==> src/rtl/hazard_tag_pipe_if.sv <==
// hazard_tag_pipe_if: ID-side inputs and EX/MEM/WB tag outputs of the hazard tag pipe
interface hazard_tag_pipe_if #(parameter int REG_W = 5, parameter int CNT_W = 16);
  logic             stall_in;
  logic             flush_ex;
  logic             id_valid;
  logic [REG_W-1:0] id_rs;
  logic [REG_W-1:0] id_rt;
  logic             id_usesRt;
  logic [REG_W-1:0] id_rd;
  logic             id_regWr;
  logic             id_memRd;
  logic             id_memWr;
  logic             id_stall;
  logic [REG_W-1:0] ex_rs;
  logic [REG_W-1:0] ex_rt;
  logic [REG_W-1:0] ex_rd;
  logic             ex_regWr;
  logic             ex_memRd;
  logic             ex_memWr;
  logic [REG_W-1:0] mem_rd;
  logic             mem_regWr;
  logic             mem_memWr;
  logic [REG_W-1:0] wb_rd;
  logic             wb_regWr;
  logic [CNT_W-1:0] lu_cnt;
  logic [CNT_W-1:0] fl_cnt;
  modport master (
    output stall_in, flush_ex, id_valid, id_rs, id_rt, id_usesRt, id_rd, id_regWr, id_memRd, id_memWr,
    input  id_stall, ex_rs, ex_rt, ex_rd, ex_regWr, ex_memRd, ex_memWr,
           mem_rd, mem_regWr, mem_memWr, wb_rd, wb_regWr, lu_cnt, fl_cnt
  );
  modport slave (
    input  stall_in, flush_ex, id_valid, id_rs, id_rt, id_usesRt, id_rd, id_regWr, id_memRd, id_memWr,
    output id_stall, ex_rs, ex_rt, ex_rd, ex_regWr, ex_memRd, ex_memWr,
           mem_rd, mem_regWr, mem_memWr, wb_rd, wb_regWr, lu_cnt, fl_cnt
  );
endinterface

==> src/rtl/hazard_tag_pipe.sv <==
// hazard_tag_pipe: EX/MEM/WB register tags with load-use stall, branch flush, memory freeze and event counters
module hazard_tag_pipe #(
  parameter int REG_W = 5,
  parameter int CNT_W = 16
) (
  input logic              CLK,
  input logic              RST,
  hazard_tag_pipe_if.slave bus
);
  logic             ex_v, ex_wr, ex_ld, ex_st, mem_v, mem_wr, mem_st, wb_v, wb_wr;
  logic [REG_W-1:0] ex_rs, ex_rt, ex_rd, mem_rd, wb_rd;
  logic [CNT_W-1:0] lu_cnt, fl_cnt;
  logic             load_use, take;
  assign load_use = bus.id_valid & ex_v & ex_ld & (ex_rd != '0) &
                    ((ex_rd == bus.id_rs) | (bus.id_usesRt & (ex_rd == bus.id_rt)));
  assign take = bus.id_valid & ~bus.flush_ex & ~load_use;
  assign bus.id_stall  = bus.stall_in | (load_use & ~bus.flush_ex);
  assign bus.ex_rs     = ex_rs;
  assign bus.ex_rt     = ex_rt;
  assign bus.ex_rd     = ex_rd;
  assign bus.ex_regWr  = ex_wr & ex_v;
  assign bus.ex_memRd  = ex_ld & ex_v;
  assign bus.ex_memWr  = ex_st & ex_v;
  assign bus.mem_rd    = mem_rd;
  assign bus.mem_regWr = mem_wr & mem_v;
  assign bus.mem_memWr = mem_st & mem_v;
  assign bus.wb_rd     = wb_rd;
  assign bus.wb_regWr  = wb_wr & wb_v;
  assign bus.lu_cnt    = lu_cnt;
  assign bus.fl_cnt    = fl_cnt;
  // stage advance: bubbles and invalid slots carry zero tags so forwarding compares never hit stale data
  always_ff @(posedge CLK or posedge RST) begin
    if (RST) begin
      {ex_v, ex_wr, ex_ld, ex_st, mem_v, mem_wr, mem_st, wb_v, wb_wr} <= '0;
      {ex_rs, ex_rt, ex_rd, mem_rd, wb_rd} <= '0;
      lu_cnt <= '0;
      fl_cnt <= '0;
    end else if (!bus.stall_in) begin
      ex_v   <= take;
      ex_rs  <= take ? bus.id_rs : '0;
      ex_rt  <= take ? bus.id_rt : '0;
      ex_rd  <= take ? bus.id_rd : '0;
      ex_wr  <= take & bus.id_regWr & (bus.id_rd != '0);
      ex_ld  <= take & bus.id_memRd;
      ex_st  <= take & bus.id_memWr;
      mem_v  <= ex_v;
      mem_rd <= ex_rd;
      mem_wr <= ex_wr;
      mem_st <= ex_st;
      wb_v   <= mem_v;
      wb_rd  <= mem_rd;
      wb_wr  <= mem_wr;
      if (bus.flush_ex) fl_cnt <= fl_cnt + CNT_W'(fl_cnt != '1);
      else if (load_use) lu_cnt <= lu_cnt + CNT_W'(lu_cnt != '1);
    end
  end
endmodule

==> src/flat_wrapper.sv <==
// flat-port wrapper written by rule: the top's interface ports become plain ports
module hazard_tag_pipe_flat 
#(
  parameter int REG_W = 5,
  parameter int CNT_W = 16
)
  (CLK, RST, bus_stall_in, bus_flush_ex, bus_id_valid, bus_id_rs, bus_id_rt, bus_id_usesRt, bus_id_rd, bus_id_regWr, bus_id_memRd, bus_id_memWr, bus_id_stall, bus_ex_rs, bus_ex_rt, bus_ex_rd, bus_ex_regWr, bus_ex_memRd, bus_ex_memWr, bus_mem_rd, bus_mem_regWr, bus_mem_memWr, bus_wb_rd, bus_wb_regWr, bus_lu_cnt, bus_fl_cnt);
  hazard_tag_pipe_if #(.REG_W(REG_W), .CNT_W(CNT_W)) bus_i ();
  input logic CLK;
  input logic RST;
  input wire logic [$bits(bus_i.stall_in)-1:0] bus_stall_in;
  input wire logic [$bits(bus_i.flush_ex)-1:0] bus_flush_ex;
  input wire logic [$bits(bus_i.id_valid)-1:0] bus_id_valid;
  input wire logic [$bits(bus_i.id_rs)-1:0] bus_id_rs;
  input wire logic [$bits(bus_i.id_rt)-1:0] bus_id_rt;
  input wire logic [$bits(bus_i.id_usesRt)-1:0] bus_id_usesRt;
  input wire logic [$bits(bus_i.id_rd)-1:0] bus_id_rd;
  input wire logic [$bits(bus_i.id_regWr)-1:0] bus_id_regWr;
  input wire logic [$bits(bus_i.id_memRd)-1:0] bus_id_memRd;
  input wire logic [$bits(bus_i.id_memWr)-1:0] bus_id_memWr;
  output wire logic [$bits(bus_i.id_stall)-1:0] bus_id_stall;
  output wire logic [$bits(bus_i.ex_rs)-1:0] bus_ex_rs;
  output wire logic [$bits(bus_i.ex_rt)-1:0] bus_ex_rt;
  output wire logic [$bits(bus_i.ex_rd)-1:0] bus_ex_rd;
  output wire logic [$bits(bus_i.ex_regWr)-1:0] bus_ex_regWr;
  output wire logic [$bits(bus_i.ex_memRd)-1:0] bus_ex_memRd;
  output wire logic [$bits(bus_i.ex_memWr)-1:0] bus_ex_memWr;
  output wire logic [$bits(bus_i.mem_rd)-1:0] bus_mem_rd;
  output wire logic [$bits(bus_i.mem_regWr)-1:0] bus_mem_regWr;
  output wire logic [$bits(bus_i.mem_memWr)-1:0] bus_mem_memWr;
  output wire logic [$bits(bus_i.wb_rd)-1:0] bus_wb_rd;
  output wire logic [$bits(bus_i.wb_regWr)-1:0] bus_wb_regWr;
  output wire logic [$bits(bus_i.lu_cnt)-1:0] bus_lu_cnt;
  output wire logic [$bits(bus_i.fl_cnt)-1:0] bus_fl_cnt;
  assign bus_i.stall_in = bus_stall_in;
  assign bus_i.flush_ex = bus_flush_ex;
  assign bus_i.id_valid = bus_id_valid;
  assign bus_i.id_rs = bus_id_rs;
  assign bus_i.id_rt = bus_id_rt;
  assign bus_i.id_usesRt = bus_id_usesRt;
  assign bus_i.id_rd = bus_id_rd;
  assign bus_i.id_regWr = bus_id_regWr;
  assign bus_i.id_memRd = bus_id_memRd;
  assign bus_i.id_memWr = bus_id_memWr;
  assign bus_id_stall = bus_i.id_stall;
  assign bus_ex_rs = bus_i.ex_rs;
  assign bus_ex_rt = bus_i.ex_rt;
  assign bus_ex_rd = bus_i.ex_rd;
  assign bus_ex_regWr = bus_i.ex_regWr;
  assign bus_ex_memRd = bus_i.ex_memRd;
  assign bus_ex_memWr = bus_i.ex_memWr;
  assign bus_mem_rd = bus_i.mem_rd;
  assign bus_mem_regWr = bus_i.mem_regWr;
  assign bus_mem_memWr = bus_i.mem_memWr;
  assign bus_wb_rd = bus_i.wb_rd;
  assign bus_wb_regWr = bus_i.wb_regWr;
  assign bus_lu_cnt = bus_i.lu_cnt;
  assign bus_fl_cnt = bus_i.fl_cnt;
  hazard_tag_pipe #(.REG_W(REG_W), .CNT_W(CNT_W)) u_core (.CLK(CLK), .RST(RST), .bus(bus_i));
endmodule
==> config.mk <==
export PLATFORM = asap7
export DESIGN_NAME = hazard_tag_pipe_flat
export DESIGN_NICKNAME = d
export VERILOG_FILES = /design/src/rtl/hazard_tag_pipe_if.sv /design/src/rtl/hazard_tag_pipe.sv /design/src/flat_wrapper.sv
export SDC_FILE = /design/constraint.sdc
export NUM_CORES = 1
export LEC_CHECK = 0
export BUFFER_PORTS_ARGS = -buffer_cell BUFx2_ASAP7_75t_R
export CORE_UTILIZATION = 50
export CORNER = WC
export DETAILED_ROUTE_END_ITERATION = 10
export PLACE_DENSITY = 0.74
export RECOVER_POWER = 100
export SYNTH_ARGS = -nofsm -noshare
export SYNTH_HDL_FRONTEND = slang
export SYNTH_SLANG_ARGS = --single-unit
export TNS_END_PERCENT = 10
==> constraint.sdc <==
# times in ps, capacitances in fF
create_clock -name CLK -period 510 [get_ports CLK]
set_input_delay 51 -clock CLK [delete_from_list [all_inputs] [get_ports CLK]]
set_output_delay 51 -clock CLK [all_outputs]
set_load 0.5 [all_outputs]
Word-level counts from Yosys, hierarchy flattened
Cells that the tools add are included.

word-level totals
  register bits after elaboration = 66
  bits in latches = 0
  memory bits (writable) = 0
  bits in read-only memories = 0
  input bits = 24
  output and inout bits = 64
  word-level logic and storage cells = 52
  memories kept = 0

cells by class
  add/subtract/negate cells = 2
  multiply operators = 0
  div/mod/pow operators = 0
  $lt $le $gt $ge = 0
  eq/ne operators = 4
  shifts and indexed selects = 0
  multiplexer cells = 3
  bitwise gates (word level) = 23
  reduce and logical (&&, ||, !) cells = 4

operators with widths
  kind                    count
  $add A16 B1 Y16         2
  $ne A16 B16 Y1 const B  2
  $and A1 B1 Y1           18
  $mux W5                 3
  $eq A5 B5 Y1            2
  $reduce_bool A5 Y1      2
  $not A1 Y1              3
  $reduce_and A3 Y1       1
  $or A1 B1 Y1            2
  $reduce_and A2 Y1       1

Logic depth before layout (Yosys ltp)
Gate-level depths: netlist (run 1).

  depth in word-level cells = 8
  depth in mapped cells = 8
  gate-level depth less buffers = 6

Worst setup path after synthesis (run 1)
OpenSTA, ideal clock, no wires.

  path kind = register to register
  start = register u_core.fl_cnt[5] (netlist: u_core.bus.fl_cnt[5])
  end = register u_core.fl_cnt[12] (netlist: u_core.bus.fl_cnt[12])
  setup time = 37.5 ps
  arrival time = 439.1 ps
  data required time = 472.5 ps
  setup slack = 33.4 ps
  stages on the path, launching flop included = 7
  path buffers = 0
  clock period less this slack = 476.6 ps
  cell sequence = DFFASRHQNx1 -> OR5x1 -> OR5x1 -> NAND2x2 -> OR4x1 -> OR2x2 -> XNOR2x1

on the way
  word-level cells in the longest chain between the ends = 2

RTL lines
  item                      RTL line               RTL
  start: declaration        hazard_tag_pipe.sv:12  logic [CNT_W-1:0] lu_cnt, fl_cnt;
  start signal: assignment  hazard_tag_pipe.sv:53  if (bus.flush_ex) fl_cnt <= fl_cnt + CNT_W'(fl_cnt != '1);
  $ne A16 B16 Y1            hazard_tag_pipe.sv:53
  $add A16 B1 Y16 *         hazard_tag_pipe.sv:53

Every way passes the cells marked *; elsewhere a longest branch is shown, timed or not.
A chain may end at the register's enable or synchronous reset.

Worst setup path in the final report (run 1)
  start = register u_core.ex_rd[3] (netlist: u_core.bus.ex_rd[3])
  end = output port bus_id_stall

on the way
  word-level cells in the longest chain between the ends = 6
  elaborated cells on any way between the ends = 9
  those cells by class = eq/ne (2); bitwise (6); reduce/logical (1)

RTL lines
  item                      RTL line               RTL
  start: declaration        hazard_tag_pipe.sv:11  logic [REG_W-1:0] ex_rs, ex_rt, ex_rd, mem_rd, wb_rd;
  start signal: assignment  hazard_tag_pipe.sv:42  ex_rd <= take ? bus.id_rd : '0;
  $eq A5 B5 Y1              hazard_tag_pipe.sv:15  ((ex_rd == bus.id_rs) | (bus.id_usesRt & (ex_rd == bus.id_rt)));
  $and A1 B1 Y1             hazard_tag_pipe.sv:15
  $or A1 B1 Y1              hazard_tag_pipe.sv:15
  $and A1 B1 Y1 *           hazard_tag_pipe.sv:14  assign load_use = bus.id_valid & ex_v & ex_ld & (ex_rd != '0) &
  $and A1 B1 Y1 *           hazard_tag_pipe.sv:17  assign bus.id_stall = bus.stall_in | (load_use & ~bus.flush_ex);
  $or A1 B1 Y1 *            hazard_tag_pipe.sv:17
  end: declaration          flat_wrapper.sv:21     output wire logic [$bits(bus_i.id_stall)-1:0] bus_id_stall;

Marks and branches as above.

==> impl_metrics.json, run 1 <==
{
  "core_area_um2": 91.85,
  "hold_viol": 0,
  "ys_ff_latch": 66,
  "place_ws_ps": 24.95,
  "die_w_um": 11.75,
  "numPortBuffers": 87,
  "period_share": 0.9843,
  "final_nets": 513,
  "worstMarginPinSlew_ps": 402.9,
  "synth_top_area_share": 0.5265,
  "syn_area_um2": 47.52,
  "netlist-cell-type-count": 30,
  "maxCapViolCount": 0,
  "num_rows": 35,
  "start_kind": "flop",
  "cts_root_buf": "BUFx2",
  "status": "finished, violations left",
  "synthArstFlopShare": 1.000,
  "vias": 3393,
  "yosysSeqAreaShare": 0.5265,
  "final.setup.worst_slack_ps": 8.023,
  "overflow": 0,
  "grt_pass1_wl_um": 1471,
  "slowest_stage": "DFFASRHQNx1",
  "start_util": 0.5173,
  "fmax_mhz": 1992,
  "via_per_inst": 6.016,
  "setup-violations-final": 0,
  "power.switching_mw": 0.07894,
  "place_congestion": 0.5394,
  "cp_cell_sequence": "XOR2x2, AND5x2, AOI21x1, OR2x6, OAI21x1, BUFx3",
  "yosysMostFrequentCell": "DFFASRHQNx1",
  "grt_max_degree": 46,
  "synth_compound_area_frac": 0.1102,
  "utilization": 0.6748,
  "cts.sinks": 66,
  "io_pins": 88,
  "wl_um": 922,
  "p_per_area_mw_per_mm2": 3875,
  "pwr-share-clk": 0.300,
  "track_usage": 0.08212,
  "seqPwrFrac": 0.442,
  "regArea_um2": 25.02,
  "synth_comb_area_leader": "simple AND/OR/NAND/NOR gates",
  "slew_headroom": -0.2589,
  "syn_inst": 301,
  "crit_type": "flop to output port",
  "fin_crit_ps": 502.0,
  "synth_xor_area_frac": 0.1135,
  "hold_class": "input port to flop",
  "cpPeakStageDelay_ps": 121,
  "rr_worst_depth": 6,
  "end_kind": "output port",
  "diodes": 0,
  "clkTransAtPathRegs_ps": 52,
  "cts_tree": "built",
  "die-area_um2": 138.0,
  "drt_first_pass_iters": 3,
  "routedWlPerCell_um": 1.635,
  "antenna_left": 0,
  "synth-simple-area-share": 0.1734,
  "drtIter0Drc": 44,
  "multiInputGateArea_um2": 18.87,
  "slew_violations": 31,
  "synth_fa_ha_area_frac": 0,
  "vdd_drop_max_v": 0.001364,
  "violations": "slew limit",
  "p_leak_nw": 602.9,
  "drc": 0,
  "path_max_fanout": 5,
  "netlist_top_cells_area": "DFFASRHQNx1 53%, XNOR2x2 6.1%, INVx1 6.0%",
  "holdPathStages": 3,
  "p_int_mw": 0.1606,
  "hpwl_um": 690.4,
  "numCtsBuffers": 9,
  "worst_clock_skew_ps": 10.88,
  "ys.flop_type": "DFFASRHQNx1",
  "n_fill_cell": 475,
  "die_h_um": 11.75,
  "yosysWarnings": 1,
  "area_growth_pct": 30.44,
  "synth_common_cells": "66 x DFFASRHQNx1, 65 x INVx1, 18 x XNOR2x2",
  "grt_pass1_vias": 3222,
  "syn_avg_cell_area_um2": 0.1579,
  "cts.htree.levels": 3,
  "synth_largest_area_cell": "DFFASRHQNx1",
  "p_comb_frac": 0.258,
  "clk_latency_ps": 95,
  "drive_gt1_frac": 0.3988,
  "arrival_ps": 451,
  "critPathRequiredTime_ps": 459,
  "clockBufferDepth": 2,
  "switching_share": 0.3287,
  "grt_setup_unrepaired": "yes"
}
## worst paths after layout
kind	from	slack, ps	endpoint
worst max-delay path	u_core.bus.ex_rd[3]	8	bus_id_stall
worst min-delay path	bus_id_memWr	6	u_core.ex_st
worst max register to register	u_core.bus.ex_rd[3]	12	u_core.bus.lu_cnt[12]
worst min register to register	u_core.bus.fl_cnt[15]	85	u_core.bus.fl_cnt[15]
max in group asynchronous	RST	130	u_core.bus.lu_cnt[9]
min in group asynchronous	RST	103	u_core.bus.fl_cnt[13]
## critical path: cells and delay by family (launching register included)
family | cells | cell delay [ps]
xor+xnor | 1 | 62
simple gates | 2 | 105
flops | 1 | 121
compound gates | 2 | 42
buf+inv | 1 | 28
## through the flow
step / std cells / cell area, um2 / total power, mW / TNS [ps] / hold slack, ps
floorplan: 366 / 50.36 / 0.1461 / 0 / 60.39
global placement: 522 / 58.74 / 0.1680 / 0 / 85.93
detailed placement: 522 / 58.74 / 0.1687 / 0 / 87.51
CTS: 560 / 61.80 / 0.2411 / 0 / 0.8887
global route: 564 / 61.98 / 0.2494 / -6.789 / 0.1979
finish: 564 / 61.98 / 0.2402 / 0 / 6.364
## registers in the layout (all words and copies together), names as in the netlist
| name | count |
|---|---|
| u_core.bus.ex_rs | 5 |
| u_core.bus.mem_rd | 5 |
| u_core.bus.fl_cnt | 16 |
| u_core.mem_v | 1 |
| u_core.wb_v | 1 |
| u_core.bus.ex_rt | 5 |
| u_core.ex_ld | 1 |
| u_core.ex_st | 1 |
| u_core.mem_wr | 1 |
| u_core.ex_v | 1 |
| u_core.ex_wr | 1 |
| u_core.bus.lu_cnt | 16 |
| u_core.wb_wr | 1 |
| u_core.bus.ex_rd | 5 |
| u_core.mem_st | 1 |
| u_core.bus.wb_rd | 5 |
## repair_timing
| item | 4_1_cts | 5_1_grt |
|---|---|---|
| setup endpoints to repair | 1 | 1 |
| setup buffers | 2 | 2 |
| resized for setup | 1 | 1 |
| hold buffers | 20 | 2 |
| pin swaps | 2 | 8 |
| endpoints found under the hold margin | 49 | 4 |
## routing by layer
metal,vias to the layer above,global-route usage,routed length (um)
M1,1282,-,-
M4,57,0.03391,105
M7,-,0,0
M6,0,0,0
M3,224,0.1672,456
M2,1830,0.1731,314
M5,0,0.03026,47
## cells by family (layout without fill, tap and decap cells)
logic type / count (synthesis) / after routing
other cells: 1 / 66
compound gates: 45 / 45
flops: 66 / 66
simple gates: 81 / 81
xor+xnor: 33 / 33
buf+inv: 75 / 203
## final cells by class
cell class | count | share of cell area
sequential | 66 | 0.4037
multi-input combinational | 159 | 0.3044
timing repair buffer | 122 | 0.1440
tie | 66 | 0.04658
inverter | 65 | 0.04587
tap | 70 | 0.03293
clock buffer | 12 | 0.01788
clock inverter | 4 | 0.004705
## power by group through the flow
stage,clock network (mW),registers (mW),logic [mW]
after floorplan,0,0.112,0.0344
after detailed placement,0,0.109,0.0597
after CTS,0.0728,0.106,0.0620
after global routing,0.0768,0.107,0.0656
after global placement,0,0.109,0.0593
final,0.0721,0.106,0.0619
## layout by cell type (no fill, tap or decap)
cell type    netlist  routed
XNOR2x1            6       6
OR5x1              9       9
BUFx10             0       1
XNOR2x2           18      18
AO22x1            17      17
OR2x4              2       1
AOI21x1            3       3
INVx1             65      65
AND5x1             1       1
XOR2x2             8       8
XOR2x1             1       1
AND3x1             1       1
INVx3              0       4
OA21x2            14      14
OAI21x1            8       8
OR3x1             12      12
NAND2x1           14      15
AND2x2             8       8
AO32x1             1       1
BUFx2              9     130
OR2x2              4       4
OR4x2              2       2
OR2x6              0       1
AND5x2             2       2
BUFx3              1       2
AO21x1             2       2
OR5x2              1       1
NOR2x1             8       8
AND4x1             1       1
TIEHIx1            1      66
BUFx8              0       1
OR4x1             15      15
DFFASRHQNx1       66      66
(Power assumes the default switching activity.)
==> run 2, diff against run 1 <==
Clock period 510 ps to 470 ps, I/O delays scaled along.
==> impl_metrics.json, run 2 (synthesized netlist as in run 1, its figures left out) <==
{
  "r2r_slack_ps": -28,
  "n_fill_cell": 483,
  "critPathBufInv": 1,
  "area_growth_pct": 35.96,
  "end_kind": "flop",
  "clk_latency_ps": 96,
  "status": "finished, violations left",
  "diodes": 0,
  "maxCapViolCount": 0,
  "critPathRequiredTime_ps": 536,
  "p_per_area_mw_per_mm2": 4324,
  "via_per_inst": 5.958,
  "start_kind": "flop",
  "die_w_um": 11.75,
  "worstMarginPinSlew_ps": 484.2,
  "clkTransAtPathRegs_ps": 53,
  "place_congestion": 0.5304,
  "most-common-layout-cells": "156 x BUFx2, 66 x DFFASRHQNx1, 66 x TIEHIx1",
  "slew_headroom": -0.5132,
  "fin_crit_ps": 497.6,
  "setup-tns-final_ps": -570.0,
  "wl_um": 964,
  "hold_class": "input port to flop",
  "fmax_mhz": 2009,
  "holdPathStages": 3,
  "drtIter0Drc": 50,
  "top_regs": "u_core.bus.fl_cnt (16), u_core.bus.lu_cnt (16)",
  "r2r_end": "u_core.bus.lu_cnt[11]",
  "start_util": 0.5173,
  "hold_end": "u_core.bus.ex_rt[2]",
  "final_cell_area_um2": 64.60,
  "hpwl_um": 710.7,
  "track_usage": 0.08644,
  "placed_area_um2": 59.89,
  "wl_m4_um": 95,
  "grt_pass1_vias": 3434,
  "wl_m3_um": 502,
  "clockBufferDepth": 2,
  "core_area_um2": 91.85,
  "cts_root_buf": "BUFx2",
  "setup-violations-final": 32,
  "final.setup.worst_slack_ps": -27.65,
  "slew_violations": 38,
  "die-area_um2": 138.0,
  "die_h_um": 11.75,
  "period_share": 1.059,
  "r2r-start": "u_core.bus.ex_rd[3]",
  "violations": "slew limit, setup timing",
  "grt_setup_unrepaired": "yes",
  "path_max_fanout": 11,
  "drt_first_pass_iters": 4,
  "arrival_ps": 564,
  "cts_tree": "built",
  "power_mw": 0.2794,
  "grt_max_degree": 46,
  "numCtsBuffers": 9,
  "rr_worst_depth": 7,
  "routedWlPerCell_um": 1.626,
  "slowest_stage": "DFFASRHQNx1",
  "detail_route.wirelength.m2_um": 326,
  "whs_ps": 7.900,
  "min_from": "bus_id_rt[2]",
  "cts.htree.levels": 3,
  "antenna_left": 0,
  "worst_clock_skew_ps": 10.84,
  "numPortBuffers": 87,
  "drive_gt1_frac": 0.4340,
  "p_leak_nw": 651.2,
  "io_pins": 88,
  "vias": 3533,
  "crit_family": "simple AND/OR/NAND/NOR gates",
  "vdd_drop_max_v": 0.001690,
  "final_nets": 542,
  "cpPeakStageDelay_ps": 120,
  "cts.sinks": 66,
  "num_rows": 35,
  "drc": 0,
  "overflow": 0,
  "layout_commonest_cell": "BUFx2",
  "crit_type": "flop to flop",
  "grt_pass1_wl_um": 1533,
  "hold_viol": 0,
  "cp_cell_sequence": "XOR2x2, AND5x2, AOI21x1, OR2x6, BUFx3, OR5x1, XNOR2x2"
}
-- run 2: worst max path at each step --
stage                               startpoint                    end  slack (ps)  cells past startpoint
final                      u_core.bus.ex_rd[3]  u_core.bus.lu_cnt[11]         -28                      7
after CTS                  u_core.bus.ex_rd[1]           bus_id_stall         -25                      6
after detailed placement   u_core.bus.ex_rd[4]   u_core.bus.lu_cnt[3]         -14                      6
after global placement     u_core.bus.ex_rd[4]  u_core.bus.lu_cnt[12]          -7                      6
after global routing       u_core.bus.ex_rd[3]           bus_id_stall         -43                      6
after floorplan           u_core.bus.fl_cnt[5]  u_core.bus.fl_cnt[12]          -3                      6
-- run 2: final cells by class --
type,count,area [um2],area share
Sequential cell,66,25.02,0.3873
Multi-Input combinational cell,159,18.92,0.2929
Timing Repair Buffer,151,11.12,0.1722
Tie cell,66,2.887,0.04469
Inverter,65,2.843,0.04401
Tap cell,70,2.041,0.03160
Clock buffer,14,1.589,0.02460
Clock inverter,2,0.1750,0.002708
-- run 2: metrics by stage --
stage	std cells	utilization	setup WS, ps
floorplan	366	-	-3.462
global placement	537	0.6521	-7.466
detailed placement	537	0.6521	-13.52
CTS	577	0.6913	-25.34
global route	593	0.7033	-42.58
finish	593	0.7033	-27.65
-- run 2: what timing repair did --
action,in CTS,in global routing
pin swaps,7,9
setup endpoints to repair,7,36
resized for setup,2,1
hold buffers,22,14
endpoints found under the hold margin,56,14
setup buffers,2,2
-- run 2: tightest hold or removal path, cell delays in order --
cell,delay (ps)
BUFx2,23
BUFx2,31
AO22x1,33
-- run 2: report_power, final --
| part | switching [mW] | internal, mW |
|---|---|---|
| logic | 0.0332 | 0.0378 |
| clock network | 0.0458 | 0.0474 |
| registers | 0.00760 | 0.107 |
-- run 2: per-layer routing --
layer / global-route usage / share of wire / vias to the layer above
M3: 0.1829 / 0.52 / 214
M7: 0 / 0 / -
M2: 0.1764 / 0.34 / 1924
M5: 0.03238 / 0.043 / 0
M6: 0 / 0 / 0
M1: - / - / 1339
M4: 0.03215 / 0.099 / 56
==> run 3, diff against run 2 <==
Settings changed: SETUP_SLACK_MARGIN set to 2.0.
==> impl_metrics.json, run 3 (synthesized netlist as in run 1, its figures left out) <==
{
  "cts_root_buf": "BUFx2",
  "critPathBufInv": 1,
  "status": "finished, violations left",
  "place_ws_ps": -8.075,
  "grt_setup_unrepaired": "yes",
  "violations": "slew limit, setup timing",
  "core_area_um2": 91.85,
  "maxCapViolCount": 0,
  "start_util": 0.5173,
  "die_h_um": 11.75,
  "stdcell_count": 587,
  "path_max_fanout": 4,
  "final_cell_area_um2": 63.95,
  "die-area_um2": 138.0,
  "grt_pass1_wl_um": 1540,
  "fin_crit_ps": 495.8,
  "power_mw": 0.2670,
  "placed_area_um2": 60.22,
  "vdd_drop_max_v": 0.001675,
  "drtIter0Drc": 94,
  "n_fill_cell": 483,
  "antenna_left": 0,
  "io_pins": 88,
  "drt_first_pass_iters": 3,
  "numCtsBuffers": 9,
  "grt_max_degree": 46,
  "setup-tns-final_ps": -529.2,
  "numPortBuffers": 87,
  "crit_family": "flip-flops",
  "slew_violations": 40,
  "cts.htree.levels": 3,
  "hold_viol": 0,
  "p_per_area_mw_per_mm2": 4175,
  "num_rows": 35,
  "utilization": 0.6962,
  "hold_class": "input port to flop",
  "drive_gt1_frac": 0.4275,
  "track_usage": 0.08642,
  "grt_pass1_vias": 3384,
  "start_kind": "flop",
  "regArea_um2": 25.02,
  "fmax_mhz": 2017,
  "critPathRequiredTime_ps": 423,
  "setup-violations-final": 30,
  "slew_headroom": -0.5639,
  "multiInputGateArea_um2": 18.92,
  "most-common-layout-cells": "153 x BUFx2, 66 x DFFASRHQNx1, 66 x TIEHIx1",
  "clkTransAtPathRegs_ps": 50,
  "period_share": 1.055,
  "die_w_um": 11.75,
  "place_congestion": 0.5402,
  "slowest_stage": "DFFASRHQNx1",
  "dp.cells": 541,
  "worst_clock_skew_ps": 10.48,
  "routedWlPerCell_um": 1.649,
  "p_leak_nw": 642.2,
  "via_per_inst": 5.937,
  "diodes": 0,
  "wl_um": 968,
  "vias": 3485,
  "drc": 0,
  "cts.sinks": 66,
  "top_regs": "u_core.bus.fl_cnt (16), u_core.bus.lu_cnt (16)",
  "clk_latency_ps": 94,
  "worstMarginPinSlew_ps": 500.4,
  "clockBufferDepth": 2,
  "layout_commonest_cell": "BUFx2",
  "cpPeakStageDelay_ps": 121,
  "cp_cell_sequence": "XOR2x2, AND5x2, AOI21x1, OR2x6, OAI21x1, BUFx3",
  "whs_ps": 7.091,
  "final_nets": 538,
  "end_kind": "output port",
  "overflow": 0,
  "arrival_ps": 449,
  "cts_tree": "built",
  "hpwl_um": 718.8,
  "final.setup.worst_slack_ps": -25.85,
  "area_growth_pct": 34.58,
  "crit_type": "flop to output port"
}
==> run 3: cell count changes in the layout (fill, tap and decap cells not counted), sizes merged <==
cell and delta:
BUF -5, INV -1
==> run 3: repair_timing <==
item	CTS	global route
setup endpoints to repair	7	37
pin swaps	8	2
setup buffers	1	0
resized for setup	2	1
hold buffers	20	11
hold endpoints to repair	58	11
==> run 3: path summary, 6_finish.rpt <==
path / from / end / slack (ps) / depth (start not counted)
setup reg to reg: u_core.bus.ex_rd[3] / u_core.bus.lu_cnt[11] / -26 / 7
max in group asynchronous: RST / u_core.bus.lu_cnt[8] / 81 / 4
min in group asynchronous: RST / u_core.bus.fl_cnt[15] / 109 / 3
setup / recovery: u_core.bus.ex_rd[3] / bus_id_stall / -26 / 6
hold reg to reg: u_core.bus.lu_cnt[15] / u_core.bus.lu_cnt[15] / 87 / 1
hold / removal: bus_id_rt[1] / u_core.bus.ex_rt[1] / 7 / 3
==> run 3: area by class of cell <==
type	count	share of cell area
inverter	65	0.04446
timing repair buffer	147	0.1694
clock buffer	13	0.02052
tap	70	0.03192
sequential	66	0.3912
multi-input combinational	159	0.2959
tie	66	0.04514
clock inverter	1	0.001368
==> run 3: worst register-to-register path, stage delays in order, from the launching register on <==
cell and delay [ps]:
DFFASRHQNx1 121, XOR2x2 63, AND5x2 60, AOI21x1 19
OR2x6 43, BUFx3 40, OR5x1 75, XNOR2x2 46
==> run 3: power breakdown <==
group	leakage, nW	internal [mW]	switching (mW)
clock	22.6	0.0370	0.0441
combinational	477	0.0374	0.0332
sequential	143	0.107	0.00774
==> run 3: routing by layer <==
| layer | vias to the layer above | GRT usage | routed length [um] |
|---|---|---|---|
| M7 | - | 0 | 0 |
| M4 | 51 | 0.03771 | 117 |
| M3 | 239 | 0.1728 | 487 |
| M6 | 0 | 0 | 0 |
| M5 | 0 | 0.03177 | 51 |
| M2 | 1865 | 0.1843 | 312 |
| M1 | 1330 | - | - |
